===== src/rtl/id_fwd_queue.sv =====
// id_fwd_queue: decode-stage operand resolution plus a small in-order issue queue.
//   Each incoming instruction's rs/rt operands are resolved against NFWD pending
//   writes (channel 0 youngest, highest priority) or the register file. The
//   resolved values are captured in the queue. A branch decision is produced
//   only for the instruction that is accepted in the current cycle.
// Ports:
//   clk, reset            rising-edge clock, synchronous active-high reset
//   flush                 drop all queued entries, refuse input this cycle
//   in_valid/in_ready     input handshake; in_pc, in_ctrl, in_br_op, in_rs/rt_addr
//   grf_rs, grf_rt        register-file read data for in_rs_addr/in_rt_addr
//   fwd_addr/data/vld     per-channel pending writes (vld=0: data not ready yet)
//   br_taken              branch outcome for the instruction pushed this cycle
//   out_valid/out_ready   head-of-queue handshake; out_pc, out_ctrl, out_rs/rt_addr, out_rs/rt
module id_fwd_queue #(
  parameter int W     = 32,
  parameter int RA    = 5,
  parameter int NFWD  = 3,
  parameter int DEPTH = 2,
  parameter int CW    = 16
) (
  input  logic               clk,
  input  logic               reset,
  input  logic               flush,
  input  logic               in_valid,
  output logic               in_ready,
  input  logic [W-1:0]       in_pc,
  input  logic [CW-1:0]      in_ctrl,
  input  logic [2:0]         in_br_op,
  input  logic [RA-1:0]      in_rs_addr,
  input  logic [RA-1:0]      in_rt_addr,
  input  logic [W-1:0]       grf_rs,
  input  logic [W-1:0]       grf_rt,
  input  logic [NFWD*RA-1:0] fwd_addr,
  input  logic [NFWD*W-1:0]  fwd_data,
  input  logic [NFWD-1:0]    fwd_vld,
  output logic               br_taken,
  output logic               out_valid,
  input  logic               out_ready,
  output logic [W-1:0]       out_pc,
  output logic [CW-1:0]      out_ctrl,
  output logic [RA-1:0]      out_rs_addr,
  output logic [RA-1:0]      out_rt_addr,
  output logic [W-1:0]       out_rs,
  output logic [W-1:0]       out_rt
);
  localparam int PW   = $clog2(DEPTH);
  localparam int CNTW = PW + 1;

  logic [CNTW-1:0] r_cnt;
  logic [PW-1:0]   r_wp, r_rp;

  logic [W-1:0]  r_pc  [DEPTH];
  logic [CW-1:0] r_ctrl[DEPTH];
  logic [RA-1:0] r_rsa [DEPTH];
  logic [RA-1:0] r_rta [DEPTH];
  logic [W-1:0]  r_rs  [DEPTH];
  logic [W-1:0]  r_rt  [DEPTH];

  logic [W-1:0] w_rs, w_rt;
  logic         w_hz_rs, w_hz_rt;
  logic         w_cmp, w_push, w_pop;

  // Walk channels from lowest priority to highest so the lowest-index match
  // is the last assignment. The hazard follows the selected channel only,
  // so a lower-priority valid match never masks a pending younger write.
  always_comb begin
    w_rs    = grf_rs;
    w_rt    = grf_rt;
    w_hz_rs = 1'b0;
    w_hz_rt = 1'b0;
    for (int c = NFWD-1; c >= 0; c--) begin
      if (fwd_addr[c*RA +: RA] == in_rs_addr) begin
        w_rs    = fwd_data[c*W +: W];
        w_hz_rs = ~fwd_vld[c];
      end
      if (fwd_addr[c*RA +: RA] == in_rt_addr) begin
        w_rt    = fwd_data[c*W +: W];
        w_hz_rt = ~fwd_vld[c];
      end
    end
    // Register 0 is hard-wired zero and never waits on a producer.
    if (in_rs_addr == '0) begin
      w_rs    = '0;
      w_hz_rs = 1'b0;
    end
    if (in_rt_addr == '0) begin
      w_rt    = '0;
      w_hz_rt = 1'b0;
    end
  end

  always_comb begin
    w_cmp = 1'b0;
    case (in_br_op)
      3'd1:    w_cmp = (w_rs == w_rt);
      3'd2:    w_cmp = (w_rs != w_rt);
      3'd3:    w_cmp = ~w_rs[W-1];
      3'd4:    w_cmp = ~w_rs[W-1] & (w_rs != '0);
      3'd5:    w_cmp = w_rs[W-1] | (w_rs == '0);
      3'd6:    w_cmp = w_rs[W-1];
      default: w_cmp = 1'b0;
    endcase
  end

  assign in_ready  = (r_cnt != CNTW'(DEPTH)) & ~w_hz_rs & ~w_hz_rt & ~flush;
  assign w_push    = in_valid & in_ready;
  assign out_valid = (r_cnt != '0);
  assign w_pop     = out_valid & out_ready & ~flush;
  assign br_taken  = w_cmp & w_push;

  always_ff @(posedge clk) begin
    if (reset || flush) begin
      r_cnt <= '0;
      r_wp  <= '0;
      r_rp  <= '0;
    end else begin
      if (w_push) r_wp <= PW'(r_wp + 1'b1);
      if (w_pop)  r_rp <= PW'(r_rp + 1'b1);
      case ({w_push, w_pop})
        2'b10:   r_cnt <= CNTW'(r_cnt + 1'b1);
        2'b01:   r_cnt <= CNTW'(r_cnt - 1'b1);
        default: r_cnt <= r_cnt;
      endcase
    end
  end

  // Storage has no reset; an entry is only visible once counted.
  always_ff @(posedge clk) begin
    if (w_push) begin
      r_pc[r_wp]   <= in_pc;
      r_ctrl[r_wp] <= in_ctrl;
      r_rsa[r_wp]  <= in_rs_addr;
      r_rta[r_wp]  <= in_rt_addr;
      r_rs[r_wp]   <= w_rs;
      r_rt[r_wp]   <= w_rt;
    end
  end

  assign out_pc      = out_valid ? r_pc[r_rp]   : '0;
  assign out_ctrl    = out_valid ? r_ctrl[r_rp] : '0;
  assign out_rs_addr = out_valid ? r_rsa[r_rp]  : '0;
  assign out_rt_addr = out_valid ? r_rta[r_rp]  : '0;
  assign out_rs      = out_valid ? r_rs[r_rp]   : '0;
  assign out_rt      = out_valid ? r_rt[r_rp]   : '0;
endmodule


===== config.mk =====
export PLATFORM = asap7
export DESIGN_NAME = id_fwd_queue
export DESIGN_NICKNAME = d
export VERILOG_FILES = /design/src/rtl/id_fwd_queue.sv
export SDC_FILE = /design/constraint.sdc
export NUM_CORES = 1
export LEC_CHECK = 0
export ABC_AREA = 1
export BUFFER_PORTS_ARGS = -buffer_cell BUFx3_ASAP7_75t_R
export CAP_MARGIN = 40
export CORE_MARGIN = 2
export CORE_UTILIZATION = 55
export CORNER = WC
export DETAILED_ROUTE_END_ITERATION = 10
export PLACE_DENSITY = 0.8
export SYNTH_ARGS = -nofsm -noshare
export SYNTH_HDL_FRONTEND = slang
export SYNTH_SLANG_ARGS = --single-unit

===== constraint.sdc =====
# times in ps, capacitances in fF
create_clock -name clk -period 1580 [get_ports clk]
set_input_delay 237 -clock clk [delete_from_list [all_inputs] [get_ports clk]]
set_output_delay 237 -clock clk [all_outputs]
set_load 2 [all_outputs]

======== Yosys cells after proc, flatten, opt, wreduce, memory -nomap -nowiden ========
Memory sizes are Yosys's and may differ from the RTL's. A register that Yosys moved wholly into a read port is not among the register bits.
Index checks and enable logic that the tools add are counted.
word-level totals
  logic and storage cells ................. 91
  memory bits (read-only) ................. 0
  memory bits (writable) .................. 244
  input bits .............................. 244
  output and inout port bits .............. 125
  memories kept ........................... 6
  flip-flop bits (word level) ............. 4
  latch bits .............................. 0
memories
  name    depth  width  rd ports  clocked after memory_dff  write ports  RTL line  text
  r_pc    2      32     1         1                         1            52        logic [W-1:0] r_pc [DEPTH];
  r_rs    2      32     1         1                         1            56        logic [W-1:0] r_rs [DEPTH];
  r_rt    2      32     1         1                         1            57        logic [W-1:0] r_rt [DEPTH];
  r_ctrl  2      16     1         1                         1            53        logic [CW-1:0] r_ctrl[DEPTH];
  r_rsa   2      5      1         1                         1            54        logic [RA-1:0] r_rsa [DEPTH];
  r_rta   2      5      1         1                         1            55        logic [RA-1:0] r_rta [DEPTH];
operators by class
  eq/ne operators ......................... 17
  $add $sub $neg .......................... 4
  muxes and demuxes ....................... 38
  div/mod/pow operators ................... 0
  reduce and logical (&&, ||, !) cells .... 7
  shift operators ......................... 0
  bitwise operators ....................... 16
  order comparisons ....................... 0
  $mul .................................... 0
operator list
  kind                                                 count
  two-way mux 32 bit                                   11
  equality test 32 bit                                 1
  zero test 32 bit                                     1
  inequality test 32 bit                               1
  nonzero test 32 bit                                  1
  equality test 5 bit                                  6
  two-way mux 1 bit                                    22
  two-way mux 16 bit                                   1
  zero test 5 bit                                      2
  two-way mux 5 bit                                    2
  equality test 3 bit, second input constant           3
  bitwise AND 1 bit                                    8
  inverter 1 bit                                       7
  equality test 3 x 2 -> 1 bit, second input constant  2
  one-hot mux 1 bit (6 select lines)                   1
  one-hot mux 2 bit (2 select lines)                   1
  nonzero test 2 bit                                   2
  equality test 3 x 1 -> 1 bit, second input constant  1
  adder 1 bit, second input constant                   2
  adder 2 x 1 -> 2 bit, second input constant          1
  equality test 2 x 1 -> 1 bit, second input constant  1
  equality test 2 bit, second input constant           1
  inequality test 2 bit, second input constant         1
  subtractor 2 x 1 -> 2 bit, second input constant     1
  2 further kinds                                      2

======== Logic depth before layout (Yosys ltp) ========
Gate-level depths: netlist (run 1).
  word-level depth ........................ 12
  mapped depth ............................ 17
  gate-level depth less buffers ........... 15

======== Worst setup path after synthesis (run 1) ========
OpenSTA, ideal clock, no wires.
  path kind ............................... input -> output
  start ................................... input port in_rs_addr[4]
  end ..................................... output port br_taken
  path slack .............................. 597.8 ps
  data required time ...................... 1343.0 ps
  stages on the path ...................... 16
  arrival ................................. 745.2 ps
  path buffers ............................ 3
  cell sequence ........................... BUFx3 XOR2x2 NOR2x1 NAND3x1 BUFx4f BUFx3 OAI21x1 OAI21x1 XNOR2x2 NAND2x1 NOR2x1 NAND2x1 NOR2x1 NAND2x1 AOI21x1 AOI21x1
on the way
  word-level cells in the longest chain between the ends .. 11
  elaborated cells on any way between the ends .. 26
  classes of those cells .................. eq/ne (5); mux (9); bitwise (9); reduce/logical (3)
RTL lines
  what                                                                         RTL line  text
  start, declared                                                              29        input logic [RA-1:0] in_rs_addr,
  parallel branches: the longest is 10 deep, another holds two-way mux 32 bit  -
  bitwise AND 1 bit *                                                          109       assign br_taken = w_cmp & w_push;
  end, declared                                                                36        output logic br_taken,
Mark *: on every way between the ends.

======== Worst setup path in the final report (run 1) ========
  start ................................... input port in_rs_addr[0]
  end ..................................... output port br_taken
The elaborated chain is that of the path after synthesis.

==> results of run 1 <==
[sequential cells by signal (all words and copies together), names as in the netlist, named ones only]
signal,count
r_rt,64
r_rta,10
r_pc,64
r_rp,1
r_cnt,2
r_wp,1
r_rs,64
r_rsa,10
r_ctrl,32
[cell usage after synthesis, types with 2 or more instances]
library cell and n:
OAI21x1 221, NOR2x1 300, AOI21x1 100, NAND3x1 52, OA211x2 122, AO21x2 92
XOR2x2 64, INVx1 281, AO21x1 147, NAND2x1 169, OR5x1 2, OR3x1 14
AND2x2 8, OA21x2 46, NAND3x2 2, BUFx6f 18, XOR2x1 2, BUFx2 213
NOR3x1 26, DFFHQNx1 249, INVx3 2, XNOR2x2 32, BUFx4f 8, BUFx3 42
AND3x1 5
[worst max path at each step]
| stage | from | to | slack, ps | cells after the start |
|---|---|---|---|---|
| global route | in_rs_addr[1] | br_taken | 300 | 17 |
| global placement | in_rs_addr[0] | br_taken | 349 | 17 |
| CTS | in_rs_addr[0] | br_taken | 333 | 17 |
| floorplan | in_rs_addr[4] | br_taken | 598 | 16 |
| detailed placement | in_rs_addr[0] | br_taken | 333 | 17 |
| finish | in_rs_addr[0] | br_taken | 330 | 17 |
[final cells by class]
type | count | area, sq um | area share [%]
clock inverters | 3 | 0.496 | 0.175
repair buffers | 393 | 34.7 | 12.3
inverters | 283 | 12.5 | 4.43
flip-flops and latches | 249 | 72.6 | 25.7
clock buffers | 25 | 5.99 | 2.12
multi-input cells | 1407 | 152 | 53.6
well taps | 158 | 4.61 | 1.63
[per-stage QoR]
step	worst slack, ps	hold WS, ps
detailed placement	333	79.6
global placement	349	78.9
global route	300	82.1
floorplan	598	77.3
CTS	333	79.6
finish	330	79.3
[cell usage in the layout, fill, tap and decap left out, types with 32 or more instances in the layout]
cell type | netlist | final
AO21x2 | 92 | 92
OA211x2 | 122 | 122
NOR2x1 | 300 | 300
NAND2x1 | 169 | 169
XOR2x2 | 64 | 64
AO21x1 | 147 | 147
NAND3x1 | 52 | 52
BUFx3 | 42 | 375
XNOR2x2 | 32 | 32
DFFHQNx1 | 249 | 248
OAI21x1 | 221 | 221
OA21x2 | 46 | 46
INVx1 | 281 | 277
AOI21x1 | 100 | 100
[routing by layer]
metal / vias up / track usage (%)
M1: 7313 / -
M2: 10008 / 25.0
M3: 1202 / 20.5
M4: 211 / 5.80
M5: 6 / 3.51
M6: 0 / 0
M7: - / 0
[critical path, delay by kind of cell]
kind,cells,cell delay (ps)
xor gates and xnor gates,1,44
and+or+nand+nor,7,277
buffers and inverters,4,305
AOI/OAI and AO/OA,5,140
[power groups by stage]
| stage | clock network (uW) | registers, uW | logic (uW) |
|---|---|---|---|
| after global placement | 0 | 262 | 190 |
| after detailed placement | 0 | 263 | 193 |
| final | 112 | 259 | 194 |
| after global routing | 118 | 262 | 204 |
| after floorplan | 0 | 260 | 165 |
| after CTS | 113 | 259 | 194 |
[cells by family (layout without fill, tap and decap cells)]
| family | count (synthesis) | in the layout | synth area share, % |
|---|---|---|---|
| XOR/XNOR | 99 | 99 | 6.14 |
| AND/OR/NAND/NOR | 580 | 580 | 22.0 |
| AO/OA/AOI/OAI | 728 | 728 | 30.3 |
| flip-flops | 249 | 249 | 28.0 |
| buffers and inverters | 564 | 704 | 13.6 |
==> impl_metrics.toml, run 1 <==
[run_status]
outcome = "finished, final reports clean"

[logic_synthesis]
synth.avg_cell_area_sq_um = 0.117
synthFlopType = "DFFHQNx1"
yosysWarnings = 1
syn_area_sq_um = 259
yosys.area.top_type_share_pct = 28.0
synth_nets = 2464
yosysSeqAreaShare_pct = 28.0
ys_top_cells_by_area = "DFFHQNx1, NOR2x1, OAI21x1, BUFx2, NAND2x1"
netlist-cell-type-count = 28
ys_ff_latch = 249
synthArstFlopShare_pct = 0
synth_cells = 2220
synth_top_cell_by_area = "DFFHQNx1"

[global_route]
grt_pass1_wl_um = 9610
grt_max_degree = 93
grt_pass1_vias = 16930
grt_use_total_pct = 11.1
grt_overflow = 0

[layout]
area_delta_synth_final_pct = 8.92
fillers = 2489
final_area_sq_um = 282
fin_cells = 2518
antennaDiodeCount = 0
fin_nets = 2594
drive_gt1_share_pct = 33.7
utilization_pct = 61.2

[route]
drc = 0
post_drt_wl_per_cell_um = 2.54
firstDrtPassIters = 4
routed-wl-m3_um = 2810
m4_length_um = 934
via_per_inst = 7.44
wl_m2_um = 2330
dr_total_vias = 18740
postRouteAntennaNets = 0
drtIter0Drc = 354
wl_um = 6400

[critical_path]
reg2regPathDepth = 8
rr_endpoint = "r_pc[0][11]$_DFFE_PP_"
crit_chain = "BUFx3, XOR2x2, NOR2x1, INVx3, BUFx2, NOR3x1, OAI21x1, AOI21x1, NOR2x1, NAND2x1, NOR2x1, NAND2x1, OAI21x1, AND2x2, AOI21x1, AOI21x1, BUFx3"
crit_fanout = 32
slowest_delay_ps = 134
required_ps = 1343
critPathSlowestCell = "INVx3"
end_kind = "primary output"
r2r_start = "r_cnt[0]$_SDFFE_PP0P_"
crit_type = "input port to primary output"
cp-start-kind = "input port"
arrival_ps = 1013
reg2reg_slack_ps = 874

[power_and_ir_drop]
power_density_nw_per_um2 = 2000
p_clk_share_pct = 19.8
ir_drop_mv = 1.52
power_frac_comb_pct = 34.3
leakage_uw = 3.61
power.total_uw = 565
switchingPower_uw = 170
swShare_pct = 30.1
p_int_uw = 391
seq_power_share_pct = 45.8

[timing]
setup_violations = 0
rsz0062_at_grt = "no"
fin_crit_ps = 1250
fin_skew_ps = 11.8
hold_viol_final = 0
tightest_slew_ps = 300
timing.final.crit_share_pct = 79.1
timing.setup.tns_ps = 0
maxSlewHeadroom_pct = 6.27
max_freq_mhz = 800
slew_violations = 0

[clock_network]
htreeDepth = 1
cts.clk_slew.worst_paths_ps = 22
cts_buffer_depth = 3
tritoncts = "done"
clock_latency_ps = 119
cts-hold-fix-buffers = 0
cts_sinks = 249
post-cts-setup-buffers = 0
numCtsBuffers = 16
cts_resized = 0
cts_root_buffer = "BUFx8"

[placement]
dpl.cell_count = 2490
hpwl_um = 5090
numPortBuffers = 368
gp_congestion = 0.606
post_dp_cell_area_sq_um = 276

[floorplan]
die_w_um = 25.7
start_util_pct = 56.2
pin_count = 369
rows = 79
die_h_um = 25.7
core_sq_um = 462
dieArea_sq_um = 661

[min_path]
worstHoldStart = "r_rs[0][18]$_DFFE_PP_"
worstHoldPathCells = 1
whs_endpoint = "r_rs[0][18]$_DFFE_PP_"
worstHoldPathType = "flip-flop to flip-flop"

[flow_run]
max_cap_violations = 0
(Power assumes the default switching activity.)
==> run 2, diff against run 1 <==
Settings changed: CORE_UTILIZATION 55 to 52, PLACE_DENSITY 0.8 to 0.79.
Clock period 1580 ps to 1080 ps, I/O delays scaled along.
==> run 2 against run 1 <==
Against the previous run: the run now ends with slew limit unresolved; register-to-register slack got worse by 380 ps; hold slack worse by 9.6 ps; combinational power grew 46%; via count is 1.5% higher; power is 49% higher; clock skew up 0.22 ps; clock power increased by 58%; critical path type unchanged; largest cell class unchanged.
==> impl_metrics.toml, run 2 (synthesis results as in run 1) <==
[run_status]
outcome = "complete, but fails checks"
violations = "slew limit"

[clock_network]
numCtsBuffers = 16
cts_root_buffer = "BUFx8"
clock_latency_ps = 120
cts-hold-fix-buffers = 0
cts.clk_slew.worst_paths_ps = 26
post-cts-setup-buffers = 0
cts_resized = 0
cts_buffer_depth = 3
cts_sinks = 249
htreeDepth = 1
tritoncts = "done"

[layout]
area_delta_synth_final_pct = 10.2
largest_registers = "r_pc x64, r_rs x64, r_rt x64"
final_common_cell = "BUFx3"
fillers = 2569
final_cell_mix = "BUFx3, NOR2x1, INVx1, DFFHQNx1, OAI21x1"
drive_gt1_share_pct = 34.4
fin_nets = 2619
fin_cells = 2548
antennaDiodeCount = 0

[power_and_ir_drop]
p_clk_share_pct = 21.1
leakage_uw = 3.69
power.total_uw = 839
switchingPower_uw = 253
ir_drop_mv = 1.70
power_density_nw_per_um2 = 2940
seq_power_share_pct = 45.1
p_int_uw = 582
power_frac_comb_pct = 33.9
swShare_pct = 30.2

[critical_path]
end_kind = "primary output"
cp-start-kind = "input port"
crit_fanout = 13
required_ps = 918
reg2regPathDepth = 10
arrival_ps = 816
crit_type = "input port to primary output"
r2r_start = "r_cnt[1]$_SDFFE_PP0P_"
setup.worst_path.start = "in_rs_addr[2]"

[route]
wl_um = 6570
drc = 0
drtIter0Drc = 394
dr_total_vias = 19019
postRouteAntennaNets = 0
post_drt_wl_per_cell_um = 2.58
via_per_inst = 7.46
firstDrtPassIters = 4

[min_path]
worstHoldPathType = "input port to flip-flop"
worstHoldStart = "in_pc[4]"
worstHoldPathCells = 2

[timing]
tightest_slew_ps = 322
maxSlewHeadroom_pct = -0.765
timing.setup.tns_ps = 0
max_freq_mhz = 1020
setup_violations = 0
rsz0062_at_grt = "no"
fin_skew_ps = 12.0
holdWs_ps = 69.7
timing.final.crit_share_pct = 90.5
slew_violations = 14
fin_crit_ps = 978
hold_viol_final = 0

[floorplan]
start_util_pct = 52.7
core_sq_um = 493
die_h_um = 26.3
rows = 82
dieArea_sq_um = 693
die_w_um = 26.3
pin_count = 369

[global_route]
grt_overflow = 0
grt_use_total_pct = 10.9
grt_max_degree = 96
grt_pass1_wl_um = 9790
grt_pass1_vias = 17186

[placement]
numPortBuffers = 368
gp_congestion = 0.610
hpwl_um = 5290
dpl.cell_count = 2521

[flow_run]
max_cap_violations = 0
[run 2: cell count changes in the layout (fill, tap and decap cells not counted), moves of 2 or more]
cell    change
BUFx2      +11
BUFx6f     +10
BUFx3       +3
BUFx24      +2
BUFx4f      -2
[run 2: area by class of cell]
| cell class | count | area, sq um | area share, % |
|---|---|---|---|
| clock buffers | 23 | 6.36 | 2.22 |
| clock inverters | 4 | 0.612 | 0.214 |
| inverters | 283 | 12.5 | 4.38 |
| multi-input cells | 1407 | 152 | 53.0 |
| flip-flops and latches | 249 | 72.6 | 25.4 |
| well taps | 164 | 4.78 | 1.67 |
| repair buffers | 418 | 37.3 | 13.0 |
[run 2: worst paths after layout]
path | slack, ps | endpoint
setup / recovery | 102 | br_taken
hold / removal | 70 | r_pc[1][4]$_DFFE_PP_
hold reg to reg | 80 | r_rs[0][17]$_DFFE_PP_
setup reg to reg | 499 | r_rt[0][18]$_DFFE_PP_
[run 2: per-stage QoR]
| step | setup WS, ps | cell area [sq um] | utilization (%) |
|---|---|---|---|
| 2_1_floorplan | 248 | 259 | - |
| 3_3_place_gp | 113 | 279 | 56.6 |
| 3_5_place_dp | 109 | 279 | 56.6 |
| 4_1_cts | 110 | 286 | 58.0 |
| 5_1_grt | 83.4 | 286 | 58.0 |
| 6_report | 102 | 286 | 58.0 |
[run 2: power groups by stage]
| stage | Sequential, uW | Combinational [uW] | Clock [uW] |
|---|---|---|---|
| after global placement | 384 | 279 | 0 |
| after CTS | 378 | 284 | 178 |
| final | 378 | 284 | 177 |
| after global routing | 382 | 299 | 185 |
| after floorplan | 380 | 241 | 0 |
| after detailed placement | 385 | 283 | 0 |
[run 2: per-layer routing]
metal | vias to the layer above | GRT usage [%] | wire [um]
M7 | - | 0 | 0
M5 | 2 | 2.87 | 280
M6 | 0 | 0 | 0
M1 | 7362 | - | -
M4 | 209 | 5.16 | 941
M3 | 1318 | 20.9 | 2950
M2 | 10128 | 24.7 | 2390
[run 2: worst max-delay path: stages]
cell and delay (ps):
BUFx3 31, XNOR2x2 61, NAND3x1 123, BUFx6f 81, OAI21x1 26, INVx1 20, OAI21x1 18, AOI21x1 44
NOR2x1 28, NAND2x1 28, NOR2x1 20, NAND2x1 24, OAI21x1 20, AND2x2 38, AOI21x1 21, AOI21x1 21
BUFx3 39
==> run 3, diff against run 2 <==
Settings changed: CTS_BUF_LIST from default to BUFx16f_ASAP7_75t_R.
==> run 3 against run 2 <==
Against the previous run: via count shrank 0.49%; non-clock buffer count unchanged; critical path type unchanged; critical path depth did not move; cell area hardly changed; clock power barely moved; the run still ends with slew limit unresolved; register-to-register slack gained 4 ps; worst setup slack worse by 0.24 ps; hold slack improved by 11 ps.
==> impl_metrics.toml, run 3 (synthesis results as in run 1) <==
[route]
m4_length_um = 947
drc = 0
dr_total_vias = 18925
wl_m2_um = 2380
wl_um = 6560
postRouteAntennaNets = 0
post_drt_wl_per_cell_um = 2.57
via_per_inst = 7.43
routed-wl-m3_um = 2950
firstDrtPassIters = 4
drtIter0Drc = 393

[critical_path]
cp-start-kind = "input port"
slowest_delay_ps = 123
crit_fanout = 13
rr_endpoint = "r_rt[0][18]$_DFFE_PP_"
crit_type = "input port to primary output"
crit_chain = "BUFx3, XNOR2x2, NAND3x1, BUFx6f, OAI21x1, INVx1, OAI21x1, AOI21x1, NOR2x1, NAND2x1, NOR2x1, NAND2x1, OAI21x1, AND2x2, AOI21x1, AOI21x1, BUFx3"
r2r_start = "r_cnt[1]$_SDFFE_PP0P_"
critPathSlowestCell = "NAND3x1"
reg2regPathDepth = 10
arrival_ps = 816
end_kind = "primary output"
reg2reg_slack_ps = 502
required_ps = 918

[timing]
holdWs_ps = 80.5
setup_violations = 0
rsz0062_at_grt = "no"
timing.final.crit_share_pct = 90.6
tightest_slew_ps = 343
fin_crit_ps = 978
max_freq_mhz = 1020
hold_viol_final = 0
maxSlewHeadroom_pct = -7.13
fin_skew_ps = 8.86
slew_violations = 36
timing.setup.tns_ps = 0

[layout]
fin_nets = 2619
area_delta_synth_final_pct = 10.1
antennaDiodeCount = 0
drive_gt1_share_pct = 34.3
final_cell_mix = "BUFx3, NOR2x1, INVx1, DFFHQNx1, OAI21x1"
largest_registers = "r_pc x64, r_rs x64, r_rt x64"
final_area_sq_um = 286
fillers = 2567
final_common_cell = "BUFx3"

[clock_network]
htreeDepth = 1
numCtsBuffers = 16
cts_buffer_depth = 3
cts-hold-fix-buffers = 0
cts_root_buffer = "BUFx16f"
cts_sinks = 249
cts.clk_slew.worst_paths_ps = 23
clock_latency_ps = 95
cts_resized = 0
tritoncts = "done"
post-cts-setup-buffers = 0

[run_status]
outcome = "complete, but fails checks"
violations = "slew limit"

[global_route]
grt_use_total_pct = 10.9
grt_overflow = 0
grt_pass1_vias = 17193
grt_max_degree = 96
grt_pass1_wl_um = 9790

[flow_run]
max_cap_violations = 0

[floorplan]
dieArea_sq_um = 693
core_sq_um = 493
die_w_um = 26.3
start_util_pct = 52.7
die_h_um = 26.3
rows = 82
pin_count = 369

[power_and_ir_drop]
seq_power_share_pct = 45.1
p_clk_share_pct = 21.0
leakage_uw = 3.69
p_int_uw = 580
swShare_pct = 30.3
power_frac_comb_pct = 33.9
ir_drop_mv = 1.62
switchingPower_uw = 254
power_density_nw_per_um2 = 2930

[min_path]
worstHoldPathCells = 1
worstHoldPathType = "flip-flop to flip-flop"
whs_endpoint = "r_rs[0][17]$_DFFE_PP_"
worstHoldStart = "r_rs[0][17]$_DFFE_PP_"

[placement]
numPortBuffers = 368
gp_congestion = 0.610
hpwl_um = 5290
post_dp_cell_area_sq_um = 279
==> run 3: cell types whose count changed in the layout (fill, tap and decap cells not counted) <==
cell and change:
BUFx24 -2, BUFx10 -1, BUFx16f +5, BUFx2 -2
INVx2 +2, BUFx8 -3, INVx1 +2, BUFx4f -1
==> run 3: worst max path at each step <==
stage               depth (start not counted)        to     startpoint  slack (ps)
finish                                     17  br_taken  in_rs_addr[2]         102
global route                               17  br_taken  in_rs_addr[2]          83
CTS                                        17  br_taken  in_rs_addr[2]         110
detailed placement                         17  br_taken  in_rs_addr[2]         109
global placement                           17  br_taken  in_rs_addr[2]         113
floorplan                                  16  br_taken  in_rs_addr[4]         248
==> run 3: layout make-up <==
| class | count | area [sq um] | share of cell area, % |
|---|---|---|---|
| repair buffers | 418 | 37.3 | 13.0 |
| multi-input cells | 1407 | 152 | 53.0 |
| clock buffers | 19 | 6.09 | 2.13 |
| clock inverters | 8 | 0.816 | 0.286 |
| inverters | 283 | 12.5 | 4.38 |
| well taps | 164 | 4.78 | 1.67 |
| flip-flops and latches | 249 | 72.6 | 25.4 |
==> run 3: stage by stage <==
stage / util [%] / setup WS [ps] / power (uW) / cells
finish: 58.0 / 102 / 838 / 2548
global route: 58.0 / 83.4 / 865 / 2548
CTS: 58.0 / 110 / 840 / 2548
detailed placement: 56.6 / 109 / 667 / 2521
global placement: 56.6 / 113 / 662 / 2521
floorplan: - / 248 / 621 / 2220
==> run 3: critical path: cells and delay by family <==
family / cells / cell delay [ps]
and+or+nand+nor: 6 / 261
buffers and inverters: 4 / 171
AOI/OAI and AO/OA: 6 / 150
xor gates and xnor gates: 1 / 61
==> run 3: power by group through the flow <==
| stage | clock network, uW | logic, uW | registers (uW) |
|---|---|---|---|
| 2_1_floorplan | 0 | 241 | 380 |
| 3_3_place_gp | 0 | 279 | 384 |
| 3_5_place_dp | 0 | 283 | 385 |
| 4_1_cts | 178 | 284 | 379 |
| 5_1_grt | 184 | 299 | 382 |
| 6_report | 176 | 284 | 378 |
==> run 3: metal layers <==
metal / GRT usage [%] / vias up / part of all wire [%]
M1: - / 7362 / -
M2: 24.7 / 10048 / 36
M3: 20.9 / 1302 / 45
M4: 5.15 / 211 / 14
M5: 2.83 / 2 / 4.3
M6: 0 / 0 / 0
M7: 0 / - / 0
